$ cat src/rtl/bm_match_pkg.sv
// Shared definitions for the multiply-add / divide microbenchmark blocks.
// Default widths, FSM encoding and the iteration counter width helper.
package bm_match_pkg;

    localparam int BITS0_DEF = 9;
    localparam int BITS2_DEF = 18;

    typedef enum logic [1:0] {
        IDLE = 2'd0,
        RUN  = 2'd1,
        DONE = 2'd2
    } state_t;

    // Counter must reach BITS2 itself: the cycle after the last iteration latches results.
    function automatic int cnt_width(input int bits2);
        return $clog2(bits2 + 1);
    endfunction

endpackage

$ cat src/rtl/bm_div_step.sv
// One radix-2 restoring division stage: shift in a dividend bit, subtract the divisor if it fits.
module bm_div_step #(
    parameter int BITS0 = 9
) (
    input  logic [BITS0-1:0] part_rem,
    input  logic             dvd_bit,
    input  logic [BITS0-1:0] divisor,
    output logic [BITS0-1:0] next_rem,
    output logic             q_bit
);

    logic [BITS0:0] partial;
    logic [BITS0:0] diff;

    always_comb begin
        partial  = {part_rem, dvd_bit};
        diff     = partial - {1'b0, divisor};
        q_bit    = (partial >= {1'b0, divisor});
        // Both candidates are below 2^BITS0, so dropping the top bit is lossless.
        next_rem = q_bit ? diff[BITS0-1:0] : partial[BITS0-1:0];
    end

endmodule

$ cat src/rtl/bm_divmod_seq.sv
// Sequential unsigned divider, one quotient bit per clock, start/busy/done handshake.
// Results are registered on entry to DONE and held until the next accepted start.
module bm_divmod_seq
    import bm_match_pkg::*;
#(
    parameter int BITS0 = BITS0_DEF,
    parameter int BITS2 = BITS2_DEF
) (
    input  logic             clock,
    input  logic             reset,
    input  logic             start,
    input  logic [BITS2-1:0] dividend,
    input  logic [BITS0-1:0] divisor,
    output logic             busy,
    output logic             done,
    output logic [BITS2-1:0] quotient,
    output logic [BITS0-1:0] remainder,
    output logic             div_by_zero
);

    localparam int CNT_W = cnt_width(BITS2);

    state_t state;
    state_t next_state;

    logic [BITS0-1:0] div_r;
    logic [BITS0-1:0] rem_r;
    logic [BITS2-1:0] dvd_r;
    logic [BITS2-1:0] quo_r;
    logic [CNT_W-1:0] cnt;
    logic             dz_r;

    logic [BITS0-1:0] step_rem;
    logic             step_q;
    logic             accept;
    logic             finish;

    bm_div_step #(.BITS0(BITS0)) u_step (
        .part_rem (rem_r),
        .dvd_bit  (dvd_r[BITS2-1]),
        .divisor  (div_r),
        .next_rem (step_rem),
        .q_bit    (step_q)
    );

    assign accept = (state != RUN) && start;
    // A zero divisor skips the iterations but still spends one RUN cycle latching results.
    assign finish = (state == RUN) && (dz_r || (cnt == CNT_W'(BITS2)));

    always_ff @(posedge clock) begin
        if (reset) begin
            state <= IDLE;
        end else begin
            state <= next_state;
        end
    end

    always_comb begin
        next_state = state;
        busy       = 1'b0;
        done       = 1'b0;
        case (state)
            IDLE: begin
                if (start) next_state = RUN;
            end
            RUN: begin
                busy = 1'b1;
                if (finish) next_state = DONE;
            end
            DONE: begin
                done       = 1'b1;
                next_state = start ? RUN : IDLE;
            end
            default: next_state = IDLE;
        endcase
    end

    always_ff @(posedge clock) begin
        if (reset) begin
            div_r       <= '0;
            rem_r       <= '0;
            dvd_r       <= '0;
            quo_r       <= '0;
            cnt         <= '0;
            dz_r        <= 1'b0;
            quotient    <= '0;
            remainder   <= '0;
            div_by_zero <= 1'b0;
        end else if (accept) begin
            div_r <= divisor;
            dvd_r <= dividend;
            rem_r <= '0;
            quo_r <= '0;
            cnt   <= '0;
            dz_r  <= (divisor == '0);
        end else if (state == RUN) begin
            if (finish) begin
                quotient    <= dz_r ? '1 : quo_r;
                remainder   <= dz_r ? '0 : rem_r;
                div_by_zero <= dz_r;
            end else begin
                rem_r <= step_rem;
                dvd_r <= dvd_r << 1;
                quo_r <= {quo_r[BITS2-2:0], step_q};
                cnt   <= cnt + CNT_W'(1);
            end
        end
    end

endmodule
$ cat config.mk
export PLATFORM = asap7
export DESIGN_NAME = bm_divmod_seq
export DESIGN_NICKNAME = d
export VERILOG_FILES = /design/src/rtl/bm_match_pkg.sv /design/src/rtl/bm_div_step.sv /design/src/rtl/bm_divmod_seq.sv
export SDC_FILE = /design/constraint.sdc
export NUM_CORES = 1
export LEC_CHECK = 0
export BUFFER_PORTS_ARGS = -buffer_cell BUFx2_ASAP7_75t_R
export CAP_MARGIN = 25
export CORE_MARGIN = 1
export CORE_UTILIZATION = 55
export CORNER = TC
export DETAILED_ROUTE_END_ITERATION = 7
export PLACE_DENSITY = 0.88
export RECOVER_POWER = 25
export SLEW_MARGIN = 10
export SYNTH_ARGS = -nofsm -noshare
export SYNTH_HDL_FRONTEND = slang
export SYNTH_SLANG_ARGS = --single-unit
$ cat constraint.sdc
# times in ps, capacitances in fF
create_clock -name clock -period 460 [get_ports clock]
set_input_delay 46 -clock clock [delete_from_list [all_inputs] [get_ports clock]]
set_output_delay 46 -clock clock [all_outputs]
set_load 1 [all_outputs]
$ cat asap7_excerpts/config.mk
# Some lines of asap7/config.mk
# The design's config.mk overrides what is set with ?=.
export DONT_USE_CELLS          = *x1p*_ASAP7* *xp*_ASAP7*
export DONT_USE_CELLS          += SDF* ICG*
export IO_PLACER_H             ?= M4
export IO_PLACER_V             ?= M5
export MIN_ROUTING_LAYER       ?= M2
export MIN_CLK_ROUTING_LAYER   ?= M4
export MAX_ROUTING_LAYER       ?= M7
$ cat asap7_excerpts/tech.lef
# Some lines of asap7/lef/asap7_tech_1x_201209.lef
LAYER M1
  TYPE ROUTING ;
  DIRECTION VERTICAL ;
  PITCH 0.036 ;
  WIDTH 0.018 ;
END M1
LAYER M2
  TYPE ROUTING ;
  DIRECTION HORIZONTAL ;
  WIDTH 0.018 ;
  PITCH 0.045 0.036 ;
END M2
LAYER M3
  TYPE ROUTING ;
  DIRECTION VERTICAL ;
  PITCH 0.036 ;
  WIDTH 0.018 ;
END M3
LAYER M4
  TYPE ROUTING ;
  DIRECTION HORIZONTAL ;
  PITCH 0.048 ;
  WIDTH 0.024 ;
END M4
LAYER M5
  TYPE ROUTING ;
  DIRECTION VERTICAL ;
  PITCH 0.048 ;
  WIDTH 0.024 ;
END M5
LAYER M6
  TYPE ROUTING ;
  DIRECTION HORIZONTAL ;
  PITCH 0.064 ;
  WIDTH 0.032 ;
END M6
LAYER M7
  TYPE ROUTING ;
  DIRECTION VERTICAL ;
  PITCH 0.064 ;
  WIDTH 0.032 ;
  TYPE ROUTING ;
  DIRECTION VERTICAL ;
END M7
# Some lines of asap7/lef/asap7sc7p5t_28_R_1x_220121a.lef
SITE asap7sc7p5t
  CLASS CORE ;
  SIZE 0.054 BY 0.270 ;
END asap7sc7p5t
$ cat asap7_excerpts/setRC.tcl
# Some lines of asap7/setRC.tcl
# kohm/um and fF/um, for estimates until the routed wires are extracted.
set_layer_rc -layer M2 -resistance 4.62311E-02 -capacitance 1.84542E-01
set_layer_rc -layer M3 -resistance 3.63251E-02 -capacitance 1.53955E-01
set_layer_rc -layer M4 -resistance 2.03083E-02 -capacitance 1.89434E-01
set_layer_rc -layer M5 -resistance 1.93005E-02 -capacitance 1.71593E-01
set_layer_rc -layer M6 -resistance 1.18619E-02 -capacitance 1.76146E-01
set_layer_rc -layer M7 -resistance 1.25311E-02 -capacitance 1.47030E-01
set_wire_rc -signal -resistance 3.23151E-02 -capacitance 1.73323E-01
set_wire_rc -clock -resistance 5.13971E-02 -capacitance 1.44549E-01
$ cat asap7_excerpts/cells.lib
/* Parts of the Liberty data used for synthesis and timing (excerpt, values as in the source).
   Cells: for some kinds of gate, the type with the most instances after synthesis (run 1). It also
   covers part of the worst setup path after synthesis (run 1). Delay tables are given for some arcs
   of that path, cut to the rows and columns near its slews and loads. Of an arc's conditions, only
   those that set its delay on the path are kept. The other tables are samples, cut to their first
   index points. All files have the units and conditions of the first. Everything else is left out.
   */
/* asap7/lib/NLDM/asap7sc7p5t_AO_RVT_TT_nldm_211120.lib.gz */
library (asap7sc7p5t_AO_RVT_TT_nldm_211120) {
  delay_model : table_lookup;
  capacitive_load_unit (1,ff);
  leakage_power_unit : "1pW";
  time_unit : "1ps";
  voltage_unit : "1V";
  nom_temperature : 25;
  nom_voltage : 0.7;
  operating_conditions (PVT_0P7V_25C) {
    process : 1;
    temperature : 25;
    voltage : 0.7;
  }
  lu_table_template (delay_template_7x7_x1) {
    variable_1 : input_net_transition;
    variable_2 : total_output_net_capacitance;
  }
  cell (AO21x1_ASAP7_75t_R) {
    area : 0.08748;
    leakage_power () {
      value : 121.333;
    }
    pin (Y) {
      direction : output;
      function : "(A1 * A2) + (B)";
    }
    pin (A1) {
      direction : input;
      capacitance : 0.556025;
    }
    pin (A2) {
      direction : input;
      capacitance : 0.57002;
    }
    pin (B) {
      direction : input;
      capacitance : 0.570737;
    }
  }
  cell (AO221x2_ASAP7_75t_R) {
    area : 0.16038;
    pin (Y) {
      direction : output;
      function : "(A1 * A2) + (B1 * B2) + (C)";
      timing () {
        related_pin : "C";
        timing_sense : positive_unate;
        timing_type : combinational;
        when : "(A1 * !A2 * !B1 * !B2)";
        cell_rise (delay_template_7x7_x1) {
          index_1 ("10, 20");
          index_2 ("1.44, 2.88, 5.76");
          values ( \
            "22.423, 25.9632, 32.172", \
            "25.9611, 29.4752, 35.6815" \
          );
        }
      }
    }
    pin (A1) {
      direction : input;
      capacitance : 0.47135;
    }
    pin (A2) {
      direction : input;
      capacitance : 0.437134;
    }
    pin (B1) {
      direction : input;
      capacitance : 0.517559;
    }
    pin (B2) {
      direction : input;
      capacitance : 0.484716;
    }
    pin (C) {
      direction : input;
      capacitance : 0.481283;
    }
  }
}
/* asap7/lib/NLDM/asap7sc7p5t_INVBUF_RVT_TT_nldm_220122.lib.gz */
library (asap7sc7p5t_INVBUF_RVT_TT_nldm_211120) {
  lu_table_template (delay_template_7x7_x1) {
    variable_1 : input_net_transition;
    variable_2 : total_output_net_capacitance;
  }
  power_lut_template (power_template_7x7_x1) {
    variable_1 : input_transition_time;
    variable_2 : total_output_net_capacitance;
  }
  cell (BUFx2_ASAP7_75t_R) {
    area : 0.0729;
    leakage_power () {
      value : 136.426;
    }
    pin (Y) {
      direction : output;
      function : "A";
    }
    pin (A) {
      direction : input;
      capacitance : 0.534279;
    }
  }
  cell (BUFx6f_ASAP7_75t_R) {
    area : 0.1458;
    pin (Y) {
      direction : output;
      function : "A";
      timing () {
        related_pin : "A";
        timing_sense : positive_unate;
        timing_type : combinational;
        cell_rise (delay_template_7x7_x1) {
          index_1 ("10, 20");
          index_2 ("2.88, 5.76, 11.52");
          values ( \
            "16.4199, 18.8364, 23.095", \
            "19.7255, 22.1322, 26.3731" \
          );
        }
      }
    }
    pin (A) {
      direction : input;
      capacitance : 1.20287;
    }
  }
  cell (INVx1_ASAP7_75t_R) {
    area : 0.04374;
    leakage_power () {
      value : 51.1588;
    }
    pin (Y) {
      direction : output;
      function : "!A";
      internal_power () {
        related_pin : "A";
        rise_power (power_template_7x7_x1) {
          index_1 ("5, 10, 20");
          index_2 ("0.72, 1.44, 2.88");
          values ( \
            "0.121576, 0.124757, 0.126906", \
            "0.116237, 0.119238, 0.120157", \
            "0.114365, 0.116262, 0.120033" \
          );
        }
      }
    }
    pin (A) {
      direction : input;
      capacitance : 0.619928;
    }
  }
}
/* asap7/lib/NLDM/asap7sc7p5t_OA_RVT_TT_nldm_211120.lib.gz */
library (asap7sc7p5t_OA_RVT_TT_nldm_211120) {
  lu_table_template (delay_template_7x7_x1) {
    variable_1 : input_net_transition;
    variable_2 : total_output_net_capacitance;
  }
  cell (OA211x2_ASAP7_75t_R) {
    area : 0.11664;
    leakage_power () {
      value : 158.446;
    }
    pin (Y) {
      direction : output;
      function : "(A1 * B * C) + (A2 * B * C)";
    }
    pin (A1) {
      direction : input;
      capacitance : 0.488092;
    }
    pin (A2) {
      direction : input;
      capacitance : 0.516908;
    }
    pin (B) {
      direction : input;
      capacitance : 0.393812;
    }
    pin (C) {
      direction : input;
      capacitance : 0.404454;
    }
  }
  cell (OA31x2_ASAP7_75t_R) {
    area : 0.2187;
    pin (Y) {
      direction : output;
      function : "(A1 * B1) + (A2 * B1) + (A3 * B1)";
      timing () {
        related_pin : "A2";
        timing_sense : positive_unate;
        timing_type : combinational;
        cell_rise (delay_template_7x7_x1) {
          index_1 ("5, 10, 20");
          index_2 ("2.88, 5.76");
          values ( \
            "29.8794, 36.5484", \
            "31.3509, 38.0123", \
            "34.4155, 41.0801" \
          );
        }
      }
    }
    pin (A1) {
      direction : input;
      capacitance : 0.881756;
    }
    pin (A2) {
      direction : input;
      capacitance : 0.886317;
    }
    pin (A3) {
      direction : input;
      capacitance : 1.06364;
    }
    pin (B1) {
      direction : input;
      capacitance : 0.5018;
    }
  }
}
/* asap7/lib/NLDM/asap7sc7p5t_SEQ_RVT_TT_nldm_220123.lib */
library (asap7sc7p5t_SEQ_RVT_TT_nldm_220123) {
  power_lut_template (passive_power_template_7x1) {
    variable_1 : input_transition_time;
  }
  cell (DFFHQNx1_ASAP7_75t_R) {
    area : 0.2916;
    leakage_power () {
      value : 229.737;
    }
    pin (QN) {
      direction : output;
      function : "IQN";
    }
    pin (CLK) {
      direction : input;
      capacitance : 0.474736;
      internal_power () {
        when : "(!D * !QN)";
        fall_power (passive_power_template_7x1) {
          index_1 ("5, 10, 20");
          values ( \
            "0.573837, 0.570405, 0.564506" \
          );
        }
      }
    }
    pin (D) {
      direction : input;
      capacitance : 0.558822;
    }
    ff (IQN,IQNN) {
      clocked_on : "CLK";
      next_state : "!D";
    }
  }
}
/* asap7/lib/NLDM/asap7sc7p5t_SIMPLE_RVT_TT_nldm_211120.lib.gz */
library (asap7sc7p5t_SIMPLE_RVT_TT_nldm_211120) {
  lu_table_template (delay_template_7x7_x1) {
    variable_1 : input_net_transition;
    variable_2 : total_output_net_capacitance;
  }
  cell (AND5x1_ASAP7_75t_R) {
    area : 0.11664;
    pin (Y) {
      direction : output;
      function : "(A * B * C * D * E)";
      timing () {
        related_pin : "E";
        timing_sense : positive_unate;
        timing_type : combinational;
        cell_rise (delay_template_7x7_x1) {
          index_1 ("10, 20");
          index_2 ("5.76, 11.52");
          values ( \
            "61.6169, 85.1596", \
            "63.2084, 86.7433" \
          );
        }
      }
    }
    pin (A) {
      direction : input;
      capacitance : 0.515454;
    }
    pin (B) {
      direction : input;
      capacitance : 0.467662;
    }
    pin (C) {
      direction : input;
      capacitance : 0.466734;
    }
    pin (D) {
      direction : input;
      capacitance : 0.468173;
    }
    pin (E) {
      direction : input;
      capacitance : 0.505024;
    }
  }
  cell (FAx1_ASAP7_75t_R) {
    area : 0.20412;
    pin (CON) {
      direction : output;
      function : "(!A * !B) + (!A * !CI) + (!B * !CI)";
      timing () {
        related_pin : "CI";
        timing_sense : negative_unate;
        timing_type : combinational;
        when : "(!A * B)";
        cell_rise (delay_template_7x7_x1) {
          index_1 ("5, 10, 20");
          index_2 ("0.72, 1.44, 2.88");
          values ( \
            "18.5292, 24.3588, 35.7799", \
            "20.0723, 25.8776, 37.3081", \
            "23.0903, 28.9828, 40.3977" \
          );
        }
      }
    }
    pin (SN) {
      direction : output;
      function : "(A * B * !CI) + (A * !B * CI) + (!A * B * CI) + (!A * !B * !CI)";
    }
    pin (A) {
      direction : input;
      capacitance : 1.82696;
    }
    pin (B) {
      direction : input;
      capacitance : 1.99671;
    }
    pin (CI) {
      direction : input;
      capacitance : 1.49446;
    }
  }
  cell (OR2x2_ASAP7_75t_R) {
    area : 0.08748;
    pin (Y) {
      direction : output;
      function : "(A) + (B)";
      timing () {
        related_pin : "B";
        timing_sense : positive_unate;
        timing_type : combinational;
        cell_rise (delay_template_7x7_x1) {
          index_1 ("20, 40, 80, 160");
          index_2 ("1.44, 2.88");
          values ( \
            "22.9323, 26.2979", \
            "28.5069, 31.9444", \
            "36.1369, 39.7059", \
            "46.4171, 50.254" \
          );
        }
      }
    }
    pin (A) {
      direction : input;
      capacitance : 0.506717;
    }
    pin (B) {
      direction : input;
      capacitance : 0.520764;
    }
  }
}
# Yosys cells after proc, flatten, opt, wreduce, memory -nomap -nowiden
# Index checks and enable logic that the tools add are counted.
dict set report op_classes {
  add_sub_neg 2
  n_lt_le_gt_ge 1
  eq_ne 7
  muxes 12
  bitwise_logic 2
  reduce_logical 11
}
# operator n
set op_table {}
lappend op_table {{two-way mux 18 bit} 4}
lappend op_table {{two-way mux 9 bit} 2}
lappend op_table {{>= comparator 10 x 9 -> 1 bit} 1}
lappend op_table {{logical NOT 9 bit} 1}
lappend op_table {{subtractor 9 bit} 1}
lappend op_table {{inequality test 2 bit, second input constant} 3}
lappend op_table {{case mux 2 bit (3 select lines)} 1}
lappend op_table {{AND reduction 2 bit} 3}
lappend op_table {{adder 5 x 1 -> 5 bit, second input constant} 1}
lappend op_table {{equality test 5 bit, second input constant} 1}
lappend op_table {{two-way mux 2 bit} 2}
lappend op_table {{two-way mux 1 bit} 3}
lappend op_table {{AND reduction 3 bit} 1}
lappend op_table {{equality test 2 x 1 -> 1 bit, second input constant} 1}
lappend op_table {{equality test 2 bit, second input constant} 1}
lappend op_table {{logical AND 1 bit} 2}
lappend op_table {{logical NOT 2 bit} 1}
lappend op_table {{inequality test 2 x 1 -> 1 bit, second input constant} 1}
lappend op_table {{NOT 1 bit} 2}
lappend op_table {{nonzero test 2 bit} 1}
lappend op_table {{OR reduction 2 bit} 1}
lappend op_table {{logical OR 1 bit} 1}
dict set report totals {
  register_bits 90
  in_bits 30
  out_inout_bits 30
  wordCells 45
}

# Logic depth before layout (Yosys ltp)
# Gate-level depths: netlist (run 1).
dict set report depth {
  ltp_word 6
  ltp_mapped 11
  depth_no_buf 10
}

# By module
# From an unflattened synthesis (run 1), not the netlist that was laid out.
dict set report hier_totals {
  hier_cells 515
  area_unflattened_um2 68.613
}
# module n_inst cells_per_inst area_each_um2
set by_module_without_submodules {}
lappend by_module_without_submodules {bm_divmod_seq 1 408 56.454}
lappend by_module_without_submodules {bm_div_step 1 107 12.160}

# Least setup slack after synthesis (run 1)
# Ideal clock, no wire load.
dict set report synth_path {
  path_kind {reg2reg}
  startpoint {register div_r[0]}
  endpoint {register rem_r[0]}
  arrival_ps 358.5
  required_time_ps 439.7
  path_slack_ps 81.3
  path_stages_with_launch 12
  n_path_buf 1
  period_less_slack_ps 378.7
  path_cell_list {DFFHQNx1 -> INVx1 -> AND2x2 -> FAx1 -> OR2x2 -> AO221x1 -> AND4x2 -> OA31x2 -> OR2x2 -> BUFx6f -> AND5x1 -> AO221x2}
}
dict set report synth_via {
  elab_chain_len 2
  word_cells_on_any_way 3
  classes_between {1 x add/sub; 1 x order compare; 1 x mux}
}
# item line
set synth_rtl {}
lappend synth_rtl {{start, declared} bm_divmod_seq.sv:26} ;# logic [BITS0-1:0] div_r;
lappend synth_rtl {{start signal, assigned} bm_divmod_seq.sv:90} ;# div_r <= divisor;
lappend synth_rtl {{subtractor 9 bit or >= comparator 10 x 9 -> 1 bit (tied branches)} {bm_div_step.sv:17, bm_div_step.sv:18}}
lappend synth_rtl {{two-way mux 9 bit (*)} bm_div_step.sv:20} ;# next_rem = q_bit ? diff[BITS0-1:0] : partial[BITS0-1:0];
lappend synth_rtl {{end signal, assigned} bm_divmod_seq.sv:102} ;# rem_r <= step_rem;
lappend synth_rtl {{end, declared} bm_divmod_seq.sv:27} ;# logic [BITS0-1:0] rem_r;
# Every way passes the cells marked *; elsewhere a longest branch is shown, timed or not.
# A chain may end at the register's enable or synchronous reset.

# Worst setup path after layout (run 1)
# Same ends and word-level chain as after synthesis.

# Use of the excerpt's cells after synthesis (run 1)
# cell_type n total_area_um2
set synth_cell_usage {}
lappend synth_cell_usage {DFFHQNx1 90 26.244}
lappend synth_cell_usage {INVx1 83 3.630}
lappend synth_cell_usage {AO21x1 34 2.974}
lappend synth_cell_usage {OA211x2 31 3.616}
lappend synth_cell_usage {BUFx2 27 1.968}
lappend synth_cell_usage {OR2x2 21 1.837}
lappend synth_cell_usage {OA31x2 4 0.875}
lappend synth_cell_usage {BUFx6f 2 0.292}
lappend synth_cell_usage {AND5x1 2 0.233}
lappend synth_cell_usage {FAx1 1 0.204}
lappend synth_cell_usage {AO221x2 1 0.160}
lappend synth_cell_usage {{types not in the excerpt (28)} 192 20.981}
lappend synth_cell_usage {{all cells} 488 63.015}

# Slew, load and delay along the worst setup path after synthesis (run 1)
# Ideal clock, no wire load.
dict set report synth_path_start {
  path_kind {reg2reg}
  launch_clk_at_ps 0.0
}
# cell_type arc edge_in_out input_transition_ps load_cap_fF arc_delay_ps
set synth_path_arcs {}
lappend synth_path_arcs {DFFHQNx1 {CLK -> QN} {rise -> rise} 0.0 1.43 49.9}
lappend synth_path_arcs {INVx1 {A -> Y} {rise -> fall} 24.7 2.51 18.4}
lappend synth_path_arcs {AND2x2 {B -> Y} {fall -> fall} 21.9 1.49 25.1}
lappend synth_path_arcs {FAx1 {CI -> CON} {fall -> rise} 10.5 2.02 30.6}
lappend synth_path_arcs {OR2x2 {B -> Y} {rise -> rise} 59.2 0.52 29.9}
lappend synth_path_arcs {AO221x1 {B1 -> Y} {rise -> rise} 9.0 1.08 26.1}
lappend synth_path_arcs {AND4x2 {B -> Y} {rise -> rise} 16.8 1.84 38.1}
lappend synth_path_arcs {OA31x2 {A2 -> Y} {rise -> rise} 18.7 3.83 36.2}
lappend synth_path_arcs {OR2x2 {B -> Y} {rise -> rise} 23.7 1.20 23.4}
lappend synth_path_arcs {BUFx6f {A -> Y} {rise -> rise} 11.2 4.80 18.4}
lappend synth_path_arcs {AND5x1 {E -> Y} {rise -> rise} 11.4 0.47 40.2}
lappend synth_path_arcs {AO221x2 {C -> Y} {rise -> rise} 14.8 0.56 21.9}
dict set report synth_capture {
  arrival_ps 358.5
  required_time_ps 439.7
  path_slack_ps 81.3
}

==> results of run 1 <==
==> per-stage QoR <==
step	utilization	hold slack [ps]	area [sq um]	total power [mW]
after detailed placement	0.605	51.8	67.8	0.369
after CTS	0.620	2.64	69.4	0.490
final	0.620	4.06	69.4	0.490
after global routing	0.620	0.801	69.4	0.503
after global placement	0.605	51.3	67.8	0.368
after floorplan	-	40.7	63.0	0.360
==> layout by cell type, fill, tap and decap left out, drive strengths merged, types with 2 or more instances in the layout <==
master and instances:
DFFHQN 90, INV 89, BUF 78, AO21 34, OA211 31, NOR2 25, OA21 25, NAND2 21
OR2 21, OAI21 21, AO32 19, AND2 15, AND3 12, OAI22 9, XOR2 7, XNOR2 7
OR3 6, AO22 5, OA31 4, OR4 3, AO221 3, AND5 2, AOI21 2, AND4 2
==> repair_timing <==
item                      in CTS  in global routing
hold buffers                   1                  0
hold endpoints to repair       1                  0
gates resized for setup        0                  0
==> worst min-delay path, stage by stage <==
cell and delay, ps:
BUFx2 16, NAND2x1 12, AOI21x1 10
==> logic make-up after synthesis <==
logic type / Yosys count / share of synthesized area
compound gates: 158 / 0.289
xor+xnor: 14 / 0.0359
fa+ha+maj: 2 / 0.00532
buf+inv: 116 / 0.0986
flops: 90 / 0.416
simple gates: 108 / 0.154
==> power by group through the flow <==
stage          combinational, mW  sequential [mW]  clock, mW
3_3_place_gp               0.103            0.265          0
4_1_cts                    0.104            0.256      0.130
5_1_grt                    0.109            0.256      0.137
6_report                   0.104            0.256      0.130
2_1_floorplan             0.0958            0.264          0
3_5_place_dp               0.104            0.266          0
==> layout make-up <==
type	instances	share of cell area
multi-input cells	282	0.440
flip-flops and latches	90	0.378
repair buffers	67	0.0735
inverters	84	0.0531
well taps	78	0.0328
clock buffers	11	0.0160
clock inverters	5	0.00672
==> state kept, by name (all words and copies together), names as in the netlist <==
signal,count
quotient,18
dvd_r,18
quo_r,18
rem_r,9
remainder,9
state,2
div_r,9
cnt,5
div_by_zero,1
dz_r,1
==> path summary, 6_finish.rpt <==
check	cells after the start	slack (ps)	end	start
min reg2reg	1	51	quotient[10]$_SDFFE_PP0P_	quotient[10]$_SDFFE_PP0P_
max reg2reg	10	73	rem_r[0]$_SDFFE_PP0P_	div_r[0]$_SDFFE_PP0P_
max	10	73	rem_r[0]$_SDFFE_PP0P_	div_r[0]$_SDFFE_PP0P_
min	3	4	dvd_r[0]$_SDFFE_PP0P_	dividend[0]
==> layer usage <==
| metal | part of all wire | GRT usage | vias to the layer above |
|---|---|---|---|
| M1 | - | - | 1732 |
| M2 | 0.40 | 0.176 | 2220 |
| M3 | 0.47 | 0.158 | 220 |
| M4 | 0.11 | 0.0298 | 29 |
| M5 | 0.020 | 0.0232 | 0 |
| M6 | 0 | 0 | 0 |
| M7 | 0 | 0 | - |
==> cell usage after synthesis (2+ instances only) <==
cell type  number  area [sq um]
AND2x2         14          1.22
AND3x1         12          1.05
AND5x1          2         0.233
AO21x1         34          2.97
AO221x1         2         0.292
AO22x1          5         0.656
AO32x1         19          2.22
AOI21x1         2         0.233
BUFx2          27          1.97
BUFx3           3         0.262
BUFx6f          2         0.292
DFFHQNx1       90          26.2
INVx1          83          3.63
NAND2x1        21          1.84
NOR2x1         25          2.19
OA211x2        31          3.62
OA21x2         25          2.55
OA31x2          4         0.875
OAI21x1        21          2.45
OAI22x1         9          1.31
OR2x2          21          1.84
OR3x1           6         0.525
OR4x1           3         0.306
XNOR2x2         6         0.962
XOR2x2          7          1.12
==> run_results.csv, run 1 <==
group,metric,value,unit
status,status,"completed",
logic_synthesis,synth_cells,488,
timing,fin_crit,387,ps
die,ios,60,
global_routing,grt.overflow.total,0,
logic_synthesis,synth_top_flop_cell,"DFFHQNx1",
min_path,hold_class,"in2reg",
pwr,switching_share,0.293,
clocking,clk_path_buf_depth,2,
pwr,p_switching,143,uW
final_layout,seq_area,26.2,sq um
timing,worst_pin_slew,178,ps
clocking,cts.htree.levels,3,
timing,setup_tns,0,ps
logic_synthesis,avgSynthCellArea,0.129,sq um
routing,wl_m3,492,microns
logic_synthesis,synth.distinct_cells,39,
pwr,p_per_area,7050,nW/um^2
critical_path,cpMaxStageDelayCell,"DFFHQNx1",
routing,dr.pass1.iters,4,
routing,wl_m2,410,microns
die,die_y,12.7,microns
global_routing,grt_pass1_vias,4040,
critical_path,critPathLaunchType,"flop",
timing,slew_violations,0,
final_layout,fin_cells,617,
run,max-cap-violations,0,
routing,vias,4201,
placed_design,placedCellCount,600,
clocking,cts_setup_buffers,0,
critical_path,critPathRequiredTime,513,ps
final_layout,layout-area-overhead-vs-synth,10.2,%
pwr,p_int,346,uW
final_layout,nFillCells,554,
routing,wl_per_cell,1.68,microns
timing,setup_violations,0,
clocking,cts_tree,"built",
pwr,vdd_drop_max,3.27,mV
timing,fmax,2590,MHz
logic_synthesis,yosysWarnings,1,
logic_synthesis,synth-seq-cells,90,
pwr,pwr-share-seq,0.522,
critical_path,crit_chain,"INVx1, AND2x2, FAx1, OR2x2, AO221x1, AND4x2, OA31x2, OR2x2, AND5x1, AO221x2",
placed_design,gp_congestion,0.551,
timing,setup_ws,73.4,ps
global_routing,grt_pass1_wl,1740,microns
routing,postRouteAntennaNets,0,
timing,period_share,0.840,
logic_synthesis,synth-async-reset-ratio,0,
routing,routed-wl-m4,111,microns
critical_path,slowest_delay,59,ps
routing,routed_wl,1040,microns
final_layout,nets,565,
final_layout,final_layout_size_suffix_gt1_frac,0.367,
pwr,p_clk_frac,0.265,
logic_synthesis,yosysSeqAreaShare,0.416,
clocking,clkTransAtPathRegs,28,ps
die,core_area,112,sq um
routing,via_per_inst,6.81,
clocking,cts_buffers,9,
timing,grt_setup_unrepaired,"false",
routing,drcViolationCount,0,
placed_design,post-dp-hpwl,766,microns
pwr,p_leak,61.5,nW
clocking,insertion_delay,64,ps
pwr,pwr-share-comb,0.213,
clocking,clkSinkCount,90,
critical_path,cp_max_fo,7,
placed_design,dp_slack,73.6,ps
global_routing,track_usage,0.0793,
die,rows,39,
placed_design,io_buffer_count,59,
timing,final_hold_viol_count,0,
routing,first_iter_violations,114,
timing,max_slew_margin,0.445,
die,fp.dieArea,161,sq um
logic_synthesis,syn_nets,519,
critical_path,crit_buf_inv,1,
critical_path,critical_path_class,"reg2reg",
timing,fin_worst_skew,4.39,ps
final_layout,num_antenna_cells,0,
critical_path,cpMostUsedCell,"OR2x2",
critical_path,cp-end-kind,"flop",
final_layout,multi_input_area,30.6,sq um
critical_path,crit_arrival,440,ps
die,die_w,12.7,microns
logic_synthesis,syn_area,63.0,sq um
global_routing,grt_max_degree,38,
clocking,cts-root-buf,"BUFx4",
die,initial_core_util,0.563,
critical_path,critical-path-top-delay-family,"simple AND/OR/NAND/NOR gates",
Note: power is estimated with default switching activity, not from simulation.
==> inputs of run 2 (changes only) <==
Settings changed: ABC_AREA from default to 1, PLACE_DENSITY 0.88 to 0.87.
Clock period 460 ps to 370 ps, I/O delays scaled along.
==> run 2 against run 1 <==
Maximum frequency up 13%. Register-to-register slack got worse by 44 ps. Design area up 7.9%. Final cell count up 7.0%. Combinational power up 52%. Clock skew rose by 0.66 ps. Largest power group unchanged.
==> run_results.csv, run 2 <==
group,metric,value,unit
final_layout,fin_util,0.639,
die,initial_core_util,0.556,
timing,slew_violations,0,
timing,max_slew_margin,0.489,
final_layout,nFillCells,555,
min_path,hold_class,"in2reg",
logic_synthesis,synth-async-reset-ratio,0,
logic_synthesis,synth_top_area_share,0.403,
routing,drcViolationCount,0,
final_layout,final_common_cell,"DFFHQNx1",
routing,vias,4333,
global_routing,grt_max_degree,29,
timing,fin_worst_skew,5.05,ps
critical_path,cp_max_fo,17,
critical_path,critPathRequiredTime,425,ps
final_layout,final_cell_mix,"DFFHQNx1 (90), BUFx2 (85), INVx1 (77), AOI21x1 (56), NAND2x1 (53)",
logic_synthesis,synth_cells,497,
die,rows,40,
clocking,clkSinkCount,90,
clocking,cts.htree.levels,3,
timing,fin_crit,341,ps
critical_path,critPathLaunchType,"flop",
critical_path,crit_buf_inv,2,
clocking,cts_buffers,9,
logic_synthesis,syn_area,65.2,sq um
logic_synthesis,yosysSeqAreaShare,0.403,
final_layout,final_area,74.9,sq um
pwr,power.total,704,uW
timing,setup_tns,0,ps
clocking,cts-root-buf,"BUFx4",
logic_synthesis,synth_top_area_cell,"DFFHQNx1",
routing,first_iter_violations,71,
logic_synthesis,synth-seq-cells,90,
global_routing,grt_pass1_wl,1870,microns
final_layout,fin_cells,660,
global_routing,grt_pass1_vias,4207,
clocking,clk_path_buf_depth,2,
run,max-cap-violations,0,
placed_design,placedCellCount,618,
final_layout,nets,606,
die,die_y,12.9,microns
final_layout,final_layout_size_suffix_gt1_frac,0.293,
die,ios,60,
final_layout,num_antenna_cells,0,
logic_synthesis,synth_top_flop_cell,"DFFHQNx1",
routing,dr.pass1.iters,6,
clocking,clkTransAtPathRegs,31,ps
timing,setup_violations,0,
routing,wl_per_cell,1.67,microns
die,fp.dieArea,166,sq um
die,die_w,12.9,microns
placed_design,placed_cell_area,70.2,sq um
status,status,"completed",
pwr,p_leak,63.4,nW
global_routing,grt.overflow.total,0,
placed_design,gp_congestion,0.564,
global_routing,track_usage,0.0859,
critical_path,critical_path_class,"reg2reg",
logic_synthesis,synth_area_leaders,"DFFHQNx1 (40%), AOI21x1 (10%), NAND2x1 (7.1%)",
timing,worst_pin_slew,164,ps
timing,final_hold_viol_count,0,
timing,fmax,2930,MHz
final_layout,layout-area-overhead-vs-synth,14.9,%
pwr,p_per_area,9390,nW/um^2
die,core_area,117,sq um
timing,period_share,0.921,
routing,routed_wl,1100,microns
logic_synthesis,avgSynthCellArea,0.131,sq um
pwr,vdd_drop_max,4.61,mV
logic_synthesis,yosysWarnings,1,
routing,postRouteAntennaNets,0,
placed_design,io_buffer_count,59,
critical_path,crit_arrival,395,ps
logic_synthesis,syn_nets,528,
critical_path,cpMaxStageDelayCell,"DFFHQNx1",
routing,via_per_inst,6.57,
critical_path,slowest_delay,70,ps
placed_design,post-dp-hpwl,797,microns
critical_path,cp-end-kind,"flop",
logic_synthesis,synth.distinct_cells,30,
critical_path,critical-path-top-delay-family,"simple AND/OR/NAND/NOR gates",
clocking,cts_tree,"built",
logic_synthesis,synth_most_common_cell,"DFFHQNx1",
final_layout,top_regs,"dvd_r (18), quo_r (18), quotient (18)",
clocking,cts_setup_buffers,0,
logic_synthesis,synthTopCellsByCount,"DFFHQNx1 (90), INVx1 (77), AOI21x1 (56)",
critical_path,crit_chain,"NAND2x1, INVx1, FAx1, INVx1, NOR3x1, NOR2x2, NAND2x1, OAI21x1, AOI21x1",
clocking,insertion_delay,68,ps
timing,grt_setup_unrepaired,"false",
==> run 2: cell count changes after synthesis, moves of 8 or more <==
cell,change
AOI21x1,+54
OA211x2,-29
AO22x1,+13
OR2x2,-21
AO32x1,-10
OAI22x1,-8
AOI22x1,+18
BUFx2,-10
NAND2x1,+32
==> run 2: stage by stage <==
step                      setup WS (ps)  hold slack (ps)
after floorplan                    62.2             43.8
after global placement             46.1             54.1
after detailed placement           35.8             54.5
after CTS                          32.6             2.20
after global routing               19.2            0.720
final                              29.3             4.92
==> run 2: tightest hold or removal path, delay by kind of cell <==
family,cells,cell delay (ps)
AO/OA/AOI/OAI,2,20
buffers and inverters,2,33
==> run 2: cells by family (layout without fill, tap and decap cells) <==
family,Yosys count,in the layout,synth area share
adder cells (fa/ha/maj),1,1,0.00313
XOR/XNOR,15,15,0.0369
buffers and inverters,110,193,0.0944
AO/OA/AOI/OAI,175,175,0.307
AND/OR/NAND/NOR,106,106,0.157
flip-flops,90,90,0.403
==> run 2: worst paths after layout <==
path	cells past startpoint	endpoint	slack, ps	start
max	9	rem_r[4]$_SDFFE_PP0P_	29	dvd_r[17]$_SDFFE_PP0P_
min reg2reg	1	quo_r[17]$_SDFFE_PP0P_	53	quo_r[17]$_SDFFE_PP0P_
max reg2reg	9	rem_r[4]$_SDFFE_PP0P_	29	dvd_r[17]$_SDFFE_PP0P_
min	4	dvd_r[11]$_SDFFE_PP0P_	5	dividend[11]
==> run 2: layout make-up <==
type	count	area, sq um	area share
multi-input cells	297	32.8	0.438
flip-flops and latches	90	26.2	0.350
repair buffers	93	6.90	0.0921
inverters	84	3.78	0.0504
well taps	80	2.33	0.0311
clock buffers	11	1.79	0.0239
clock inverters	5	1.06	0.0142
==> run 2: repair_timing <==
action / in CTS / in global routing
gates resized for setup: 0 / 0
endpoints found under the hold margin: 26 / 0
hold buffers: 26 / 0
==> run 2: power by group <==
group	internal [mW]	switching (mW)	leakage, nW
sequential	0.303	0.0122	19.9
clock	0.110	0.120	3.43
combinational	0.0641	0.0941	40.1
total	0.477	0.227	63.4
==> run 2: routing by layer <==
metal  part of all wire  wire length [microns]  GRT usage  up-vias
M7                    0                      0          0        -
M6                    0                      0          0        0
M5                0.024                     26     0.0231        0
M4                0.096                    106     0.0378       34
M3                 0.50                    549      0.176      188
M2                 0.38                    419      0.183     2321
M1                    -                      -          -     1790
==> inputs of run 3 (changes only) <==
Clock period 370 ps to 385 ps, I/O delays scaled along.
==> run 3 against run 2 <==
Global-route usage rose by 0.065 points. Utilization fell by 0.61 points. Critical path depth did not move. Worst setup slack improved by 16 ps. Power fell by 8.3%.
==> run_results.csv, run 3 (synthesis gave the netlist of run 2 again) <==
group,metric,value,unit
final_layout,nets,604,
critical_path,cp-end-kind,"flop",
timing,period_share,0.882,
die,fp.dieArea,166,sq um
timing,holdWs,9.11,ps
clocking,insertion_delay,67,ps
critical_path,critPathRequiredTime,438,ps
timing,fin_worst_skew,4.48,ps
clocking,clkSinkCount,90,
routing,wl_per_cell,1.69,microns
placed_design,dp_slack,52.2,ps
clocking,cts_buffers,9,
global_routing,grt_pass1_wl,1890,microns
timing,fin_crit,340,ps
routing,drcViolationCount,0,
die,ios,60,
clocking,cts-root-buf,"BUFx4",
timing,final_hold_viol_count,0,
timing,worst_pin_slew,164,ps
pwr,power.total,645,uW
status,status,"completed",
clocking,clkTransAtPathRegs,28,ps
timing,fmax,2940,MHz
final_layout,final_cell_mix,"DFFHQNx1 (90), BUFx2 (86), INVx1 (77), AOI21x1 (56), NAND2x1 (53)",
final_layout,layout-area-overhead-vs-synth,13.8,%
timing,slew_violations,0,
final_layout,fin_cells,658,
global_routing,track_usage,0.0866,
timing,grt_setup_unrepaired,"false",
run,max-cap-violations,0,
routing,postRouteAntennaNets,0,
pwr,p_leak,62.6,nW
final_layout,top_regs,"dvd_r (18), quo_r (18), quotient (18)",
die,rows,40,
placed_design,post-dp-hpwl,806,microns
placed_design,gp_congestion,0.558,
clocking,cts.htree.levels,3,
min_path,hold_class,"in2reg",
pwr,vdd_drop_max,5.05,mV
clocking,cts_tree,"built",
clocking,clk_path_buf_depth,2,
pwr,p_per_area,8690,nW/um^2
global_routing,grt_pass1_vias,4257,
final_layout,num_antenna_cells,0,
critical_path,critical_path_class,"reg2reg",
critical_path,critPathLaunchType,"flop",
timing,max_slew_margin,0.487,
timing,setup_ws,45.3,ps
die,die_y,12.9,microns
die,die_w,12.9,microns
timing,setup_tns,0,ps
critical_path,crit_arrival,393,ps
routing,routed_wl,1110,microns
placed_design,placedCellCount,616,
final_layout,final_layout_size_suffix_gt1_frac,0.291,
critical_path,cp_max_fo,17,
routing,first_iter_violations,107,
global_routing,grt.overflow.total,0,
final_layout,final_common_cell,"DFFHQNx1",
global_routing,grt_max_degree,30,
routing,dr.pass1.iters,4,
placed_design,io_buffer_count,59,
routing,vias,4283,
die,core_area,117,sq um
final_layout,nFillCells,595,
die,initial_core_util,0.556,
routing,via_per_inst,6.51,
timing,setup_violations,0,
==> run 3: area by class of cell <==
type	instances	area, sq um	area share
repair buffers	91	6.78	0.0914
well taps	80	2.33	0.0314
clock buffers	13	1.75	0.0236
multi-input cells	297	32.8	0.442
flip-flops and latches	90	26.2	0.354
clock inverters	3	0.510	0.00688
inverters	84	3.78	0.0509
==> run 3: worst paths after layout <==
check	start	end	slack, ps	depth (start not counted)
hold / removal	dividend[6]	dvd_r[6]$_SDFFE_PP0P_	9	4
hold reg to reg	quo_r[17]$_SDFFE_PP0P_	quo_r[17]$_SDFFE_PP0P_	54	1
setup reg to reg	dvd_r[17]$_SDFFE_PP0P_	rem_r[3]$_SDFFE_PP0P_	45	9
setup / recovery	dvd_r[17]$_SDFFE_PP0P_	rem_r[3]$_SDFFE_PP0P_	45	9
==> run 3: worst max-delay path, cell delays in order, from the launching register on <==
cell	delay, ps
DFFHQNx1	70
NAND2x1	26
INVx1	16
FAx1	40
INVx1	28
NOR3x1	29
NOR2x2	51
NAND2x1	33
OAI21x1	17
AOI21x1	15
==> run 3: stage by stage <==
stage	area (sq um)	util
2_1_floorplan	65.2	-
3_3_place_gp	70.0	0.598
3_5_place_dp	70.0	0.598
4_1_cts	74.1	0.632
5_1_grt	74.2	0.633
6_report	74.2	0.633
==> run 3: per-layer routing <==
layer	routed length [microns]	GRT usage
M5	26	0.0226
M6	0	0
M7	0	0
M4	93	0.0399
M3	570	0.181
M2	419	0.179
==> run 3: timing repair <==
item,in CTS,in global routing
gates resized for setup,0,0
endpoints found under the hold margin,24,2
hold buffers,24,2
setup buffers,0,0
==> run 3: power breakdown <==
group,switching [mW],leakage (nW),internal [mW]
combinational,0.0904,40.0,0.0613
sequential,0.0120,19.9,0.291
clock,0.0990,2.67,0.0909
total,0.201,62.6,0.443
